<file path="config.mk">
export PLATFORM = ihp-sg13g2
export DESIGN_NAME = seq_row_mul
export DESIGN_NICKNAME = d
export VERILOG_FILES = /design/src/rtl/seq_row_mul.sv
export SDC_FILE = /design/constraint.sdc
export NUM_CORES = 1
export LEC_CHECK = 0
export ABC_AREA = 1
export BUFFER_PORTS_ARGS = -buffer_cell sg13g2_buf_1
export CAP_MARGIN = 20
export CORE_MARGIN = 20
export CORE_UTILIZATION = 54
export CTS_CLUSTER_SIZE = 6
export DETAILED_ROUTE_END_ITERATION = 7
export PLACE_DENSITY = 0.8
export REMOVE_ABC_BUFFERS = 1
export SETUP_SLACK_MARGIN = 0.05
export SLEW_MARGIN = 40
export SYNTH_ARGS = -nofsm -noshare
export SYNTH_HDL_FRONTEND = slang
export SYNTH_SLANG_ARGS = --single-unit
export TNS_END_PERCENT = 30
</file>
<file path="constraint.sdc">
create_clock -name clk -period 1.4 [get_ports clk]
set_input_delay 0.14 -clock clk [delete_from_list [all_inputs] [get_ports clk]]
set_output_delay 0.14 -clock clk [all_outputs]
set_load 0.01 [all_outputs]
</file>
<file path="src/rtl/seq_row_mul.sv">
// Sequential N x N unsigned shift-add multiplier: one partial-product row per clock,
// start/done handshake, registered 2N-bit product held until the next completion.
module seq_row_mul #(
    parameter int unsigned N = 4
) (
    input  logic           clk,
    input  logic           rst_n,
    input  logic           start,
    input  logic [N-1:0]   a,
    input  logic [N-1:0]   b,
    output logic           busy,
    output logic           done,
    output logic [2*N-1:0] p
);

    localparam int unsigned CW = $clog2(N);
    localparam int unsigned PW = 2 * N;

    typedef enum logic [1:0] {
        S_IDLE = 2'd0,
        S_RUN  = 2'd1,
        S_DONE = 2'd2
    } state_t;

    state_t          r_state;
    state_t          w_state_nxt;
    logic            w_accept;
    logic            w_last;

    logic [N-1:0]    r_a;
    logic [N-1:0]    r_b;
    logic [N-1:0]    r_acc_hi;
    logic [N-1:0]    r_acc_lo;
    logic [CW-1:0]   r_cnt;
    logic            r_busy;
    logic            r_done;
    logic [PW-1:0]   r_p;

    logic [N-1:0]    w_t;
    logic [N:0]      w_c;
    logic [N:0]      w_z;

    // Row adder: multiplicand gated by the current multiplier bit, rippled into acc_hi.
    assign w_t    = r_a & {N{r_b[0]}};
    assign w_c[0] = 1'b0;

    for (genvar i = 0; i < N; i++) begin : g_fa
        assign w_z[i]   = w_t[i] ^ r_acc_hi[i] ^ w_c[i];
        assign w_c[i+1] = (w_t[i] & r_acc_hi[i]) | (w_c[i] & (w_t[i] ^ r_acc_hi[i]));
    end

    assign w_z[N] = w_c[N];

    always_ff @(posedge clk or negedge rst_n) begin
        if (!rst_n) begin
            r_state <= S_IDLE;
        end else begin
            r_state <= w_state_nxt;
        end
    end

    always_comb begin
        w_state_nxt = r_state;
        w_accept    = 1'b0;
        w_last      = 1'b0;
        case (r_state)
            S_IDLE: begin
                if (start) begin
                    w_accept    = 1'b1;
                    w_state_nxt = S_RUN;
                end
            end
            S_RUN: begin
                if (r_cnt == CW'(N - 1)) begin
                    w_last      = 1'b1;
                    w_state_nxt = S_DONE;
                end
            end
            S_DONE: begin
                w_state_nxt = S_IDLE;
            end
            default: begin
                w_state_nxt = S_IDLE;
            end
        endcase
    end

    // Status flags are registered copies of the next-state decode.
    always_ff @(posedge clk or negedge rst_n) begin
        if (!rst_n) begin
            r_busy <= 1'b0;
            r_done <= 1'b0;
        end else begin
            r_busy <= (w_state_nxt != S_IDLE);
            r_done <= (w_state_nxt == S_DONE);
        end
    end

    always_ff @(posedge clk or negedge rst_n) begin
        if (!rst_n) begin
            r_a      <= '0;
            r_b      <= '0;
            r_acc_hi <= '0;
            r_acc_lo <= '0;
            r_cnt    <= '0;
            r_p      <= '0;
        end else if (w_accept) begin
            r_a      <= a;
            r_b      <= b;
            r_acc_hi <= '0;
            r_acc_lo <= '0;
            r_cnt    <= '0;
        end else if (r_state == S_RUN) begin
            r_acc_hi <= w_z[N:1];
            r_acc_lo <= {w_z[0], r_acc_lo[N-1:1]};
            r_b      <= r_b >> 1;
            r_cnt    <= r_cnt + CW'(1);
            if (w_last) begin
                r_p <= {w_z[N:1], w_z[0], r_acc_lo[N-1:1]};
            end
        end
    end

    assign busy = r_busy;
    assign done = r_done;
    assign p    = r_p;

endmodule

</file>
== Word level (Yosys, flattened, before mapping) ==
Cells that the tools add are included.

* Add/sub/neg operators: 1
* $mul: 0
* Div/mod/pow operators: 0
* $lt $le $gt $ge: 0
* Eq/ne operators: 3
* Shift-type cells: 0
* Mux-type cells: 15
* Bitwise logic cells: 19
* Reductions and logical operators: 4

{| class="wikitable"
|+ Operators by type and width
! operator !! number
|-
| $mux W4 || 6
|-
| $mux W2 || 4
|-
| $and A1 B1 Y1 || 7
|-
| $xor A1 B1 Y1 || 7
|-
| $and A4 B4 Y4 || 1
|-
| $eq A2 B2 Y1 const B || 2
|-
| $mux W1 || 4
|-
| $pmux W2 S2 || 1
|-
| $reduce_bool A2 Y1 || 2
|-
| $or A1 B1 Y1 || 3
|-
| $reduce_and A3 Y1 || 1
|-
| $add A2 B1 Y2 const B || 1
|-
| $eq A2 B1 Y1 const B || 1
|-
| $logic_not A2 Y1 || 1
|-
| $not A1 Y1 || 1
|}

* Register bits after elaboration: 30
* Bits in latches: 0
* Bits in writable memories: 0
* Memory bits (read-only): 0
* Input port bits: 11
* Output and inout bits: 10
* Word-level logic and storage cells: 51
* Memories kept: 0

== Depth between registers and ports, before layout ==
* Depth after elaboration: 10
* Mapped depth: 9
* Depth with buffers taken out: 8

== Worst setup path after synthesis ==
OpenSTA, ideal clock, no wires.

* Kind: reg-to-reg
* From: register, netlist name done
* To: register r_p[3] (netlist: p[3])
* Arrival: 0.838 ns
* Path slack: 0.439 ns
* Cell stages (with the launch flop): 5
* Path buffers: 0
* Cells stage by stage: dfrbpq_1 > nor2_2 > inv_4 > nor3_2 > mux2_2

{| class="wikitable"
|+ RTL lines
! element !! RTL line !! RTL
|-
| end signal: assignment || 119 || <nowiki>r_p <= {w_z[N:1], w_z[0], r_acc_lo[N-1:1]};</nowiki>
|-
| end: declaration || 37 || <nowiki>logic [PW-1:0] r_p;</nowiki>
|}

== Worst setup path in the final report ==
* From: register r_b[0]
* To: register r_p[7] (netlist: p[7])

* Word-level cells in the longest chain between the ends: 8
* Elaborated cells between the ends (all ways): 14
* Those cells by class: bitwise (14)

{| class="wikitable"
|+ Ends and longest elaborated chain
! element !! RTL line !! RTL
|-
| start: declaration || 31 || <nowiki>logic [N-1:0] r_b;</nowiki>
|-
| start signal: assignment || 116 || <nowiki>r_b <= r_b >> 1;</nowiki>
|-
| $and A4 B4 Y4 * || 44 || <nowiki>assign w_t = r_a & {N{r_b[0]}};</nowiki>
|-
| $and A1 B1 Y1 or $xor A1 B1 Y1 (tied branches) || 49 || <nowiki>assign w_c[i+1] = (w_t[i] & r_acc_hi[i]) | (w_c[i] & (w_t[i] ^ r_acc_hi[i]));</nowiki>
|-
| $and A1 B1 Y1 || 49 ||
|-
| $or A1 B1 Y1 || 49 ||
|-
| $and A1 B1 Y1 || 49 ||
|-
| $or A1 B1 Y1 || 49 ||
|-
| $and A1 B1 Y1 || 49 ||
|-
| $or A1 B1 Y1 * || 49 ||
|}

Mark *: on every way between the ends. The rest lies on a longest branch, timed or not.
A chain may end at the register's enable or synchronous reset.

==> run_results.csv <==
group,metric,value,unit
outcome,outcome,"finished, final reports clean",
clock_tree,ctsHtreeMaxLevel,2,
clock_tree,clock_path_buffers,2,
clock_tree,ctsResizeCount,0,
synth,synth_cell_types,18,
synth,synth_seq_area_share,61.52,%
finish,fillers,205,
finish,multiInputGateArea,722.1,um^2
placement,pre_cts_slack,310.5,ps
finish,syn_to_final_growth,9.764,%
routing,avgViaCountPerCell,5.993,
floorplan,fp.dieH,104.3,um
clock_tree,clk_latency,220,ps
sta,worst_pin_slew,264.8,ps
flow_run,drv_cap,0,
sta,fin_crit,1135,ps
sta,maxSlewViolCount,0,
sta,hold_violations,0,
finish,layout_commonest_cell,"buf_1",
finish,layout_common_cells,"buf_1 (29), nand2_1 (28), dfrbpq_1 (28)",
setup_path,cp_data_arrival_time,1240,ps
routing,totalWireLength,3.681,mm
setup_path,r2r_cells,9,
clock_tree,postCtsSetupBuffers,0,
global_routing,grt_start_max_net_pins,9,
clock_tree,cts_tree,"built",
finish,final_cells,152,
power_and_ir_drop,p_comb_share,27.4,%
setup_path,crit_path_end_kind,"register",
routing,drc,0,
finish,fin_area,2448,um^2
routing,drtPass1Iterations,4,
finish,diodes,0,
synth,netlist_area,2230,um^2
routing,vias,911,
power_and_ir_drop,pwr-share-seq,63.7,%
sta,setup-tns-final,0,ps
global_routing,grt_pass1_wl,5.752,mm
routing,dr_wl_metal3,1.562,mm
power_and_ir_drop,p_int,1.882,mW
floorplan,boundaryPins,21,
placement,placed_cell_area,2402,um^2
setup_path,crit_required,1510,ps
floorplan,design.core.area,3861,um^2
setup_path,cpLargestDelayFamily,"simple AND/OR/NAND/NOR gates",
setup_path,path_buf_inv,1,
setup_path,cpPeakStageDelay,220,ps
finish,fin_nets,165,
routing,drt-metal2-wl,2.041,mm
sta,drv_fanout,0,
synth,syn_avg_cell_area,18.58,um^2
floorplan,die_area,10870,um^2
finish,layout-drive-gt1-share,8.553,%
setup_path,crit_type,"register to register",
hold_path,min_path_cells,3,
floorplan,row_count,16,
routing,ant_nets,0,
sta,fmax,881.1,MHz
synth,netlist_instances,120,
power_and_ir_drop,power-per-cell-area,1060,nW/um^2
power_and_ir_drop,power.total,2.595,mW
global_routing,antenna_found_initial,0,
clock_tree,cts_made_buffers,5,
power_and_ir_drop,clockPowerShare,9.0,%
setup_path,slowest_stage,"dfrbpq_1",
routing,drtIter0Drc,62,
setup_path,crit_chain,"buf_1 -> a21oi_1 -> o21ai_1 -> nand2_1 -> nand2_1 -> nand2_1 -> nand2_1 -> nand2_1 -> nand2_1",
sta,rsz0062_at_grt,"no",
placement,dp_cells,147,
setup_path,start_kind,"register",
power_and_ir_drop,p_leak,98.31,nW
power_and_ir_drop,p_switching,0.7122,mW
power_and_ir_drop,p_sw_share,27.45,%
setup_path,path_depth,9,
synth,synth_seq_cells,28,
sta,setup-violations-final,0,
floorplan,taps,0,
synth,synth_warnings,1,
sta,fin_skew,8.580,ps
hold_path,hold_class,"primary input to register",
sta,period_share,81.06,%
global_routing,grt-ovfl-total,0,
floorplan,die_w,104.3,um
routing,metal4_length,78,um
routing,routedWlPerCell,24.22,um
floorplan,initial_core_util,57.75,%
placement,hpwl,2.909,mm
global_routing,grt_util_all_layers,5.017,%
finish,seq_area,1372,um^2
clock_tree,cts-root-buf,"buf_2",
placement,place_congestion,0.5110,
setup_path,crit_top_cell,"nand2_1",
clock_tree,cts_hold_buf,0,
setup_path,cp_max_fo,7,
clock_tree,clock_sinks,28,
power_and_ir_drop,ir_worst_vdd,0.006438,V
clock_tree,path_clk_slew,80,ps
sta,maxSlewHeadroom,89.44,%
placement,portBuffers,20,
global_routing,grt_pass1_vias,897,
sta,setup_slack,265.1,ps
## final cells by class
class	instances	area share [%]
Multi-Input combinational cell	75	29.50
Inverter	15	4.003
Clock buffer	5	1.853
Timing Repair Buffer	29	8.599
Sequential cell	28	56.04
## metrics by stage
step | hold WS, ps | utilization [%]
2_1_floorplan | 237.0 | -
5_1_grt | 75.94 | 63.39
6_report | 91.15 | 63.39
3_5_place_dp | 282.6 | 62.22
3_3_place_gp | 279.5 | 62.22
4_1_cts | 89.24 | 63.39
## registers in the layout, indices dropped and copies added (netlist names)
signal    count
done          1
r_acc_lo      3
r_state       1
busy          1
r_cnt         2
r_a           4
r_b           4
p             8
r_acc_hi      4
## path summary, 6_finish.rpt
| check | start | endpoint | slack [ps] |
|---|---|---|---|
| worst min-delay path | b[0] | r_b[0] | 90 |
| max in group asynchronous | rst_n | p[4] | 850 |
| min in group asynchronous | rst_n | done | 250 |
| worst min register to register | p[1] | p[1] | 300 |
| worst max-delay path | r_b[0] | p[7] | 270 |
| worst max register to register | r_b[0] | p[7] | 270 |
## Yosys cell counts
master / count / area (um^2)
nor2_1: 2 / 14.52
inv_4: 3 / 32.66
nand3_1: 8 / 72.58
o21ai_1: 16 / 145.2
dfrbpq_1: 28 / 1372
nor3_2: 1 / 16.33
xor2_1: 1 / 14.52
nor2b_1: 2 / 18.14
buf_4: 1 / 14.52
buf_8: 1 / 23.59
a21oi_1: 3 / 27.22
inv_1: 12 / 65.32
nand2_1: 28 / 203.2
a22oi_1: 3 / 32.55
xnor2_1: 3 / 43.55
mux2_1: 4 / 72.58
nor2_2: 2 / 21.77
mux2_2: 2 / 39.92
## worst min-delay path, cell delays in order
cell and delay, ps:
buf_1 50, inv_1 30, o21ai_1 60
## power by group through the flow
stage                     combinational [mW]  sequential, mW  clock [mW]
final                                  0.710            1.65       0.233
after global routing                   0.792            1.68       0.263
after CTS                              0.714            1.66       0.238
after detailed placement               0.711            1.68           0
after global placement                 0.685            1.67           0
after floorplan                        0.455            1.68           0
## cell families (layout without fill, tap and decap cells)
| logic type | Yosys count | in the layout | synth area share, % |
|---|---|---|---|
| and+or+nand+nor | 43 | 43 | 15.54 |
| DFF | 28 | 28 | 61.52 |
| AOI/OAI and AO/OA | 22 | 22 | 9.190 |
| buffers and inverters | 17 | 49 | 6.103 |
| muxes | 6 | 6 | 5.045 |
| xor gates and xnor gates | 4 | 4 | 2.604 |
## routing by layer
| metal | GRT usage (%) | up-vias | part of all wire [%] |
|---|---|---|---|
| Metal3 | 7.133 | 19 | 42 |
| Metal5 | 0 | - | 0 |
| Metal4 | 0 | 0 | 2.1 |
| Metal1 | - | 482 | - |
| Metal2 | 13.85 | 410 | 55 |
No activity file was read; power rests on OpenSTA's default activity.
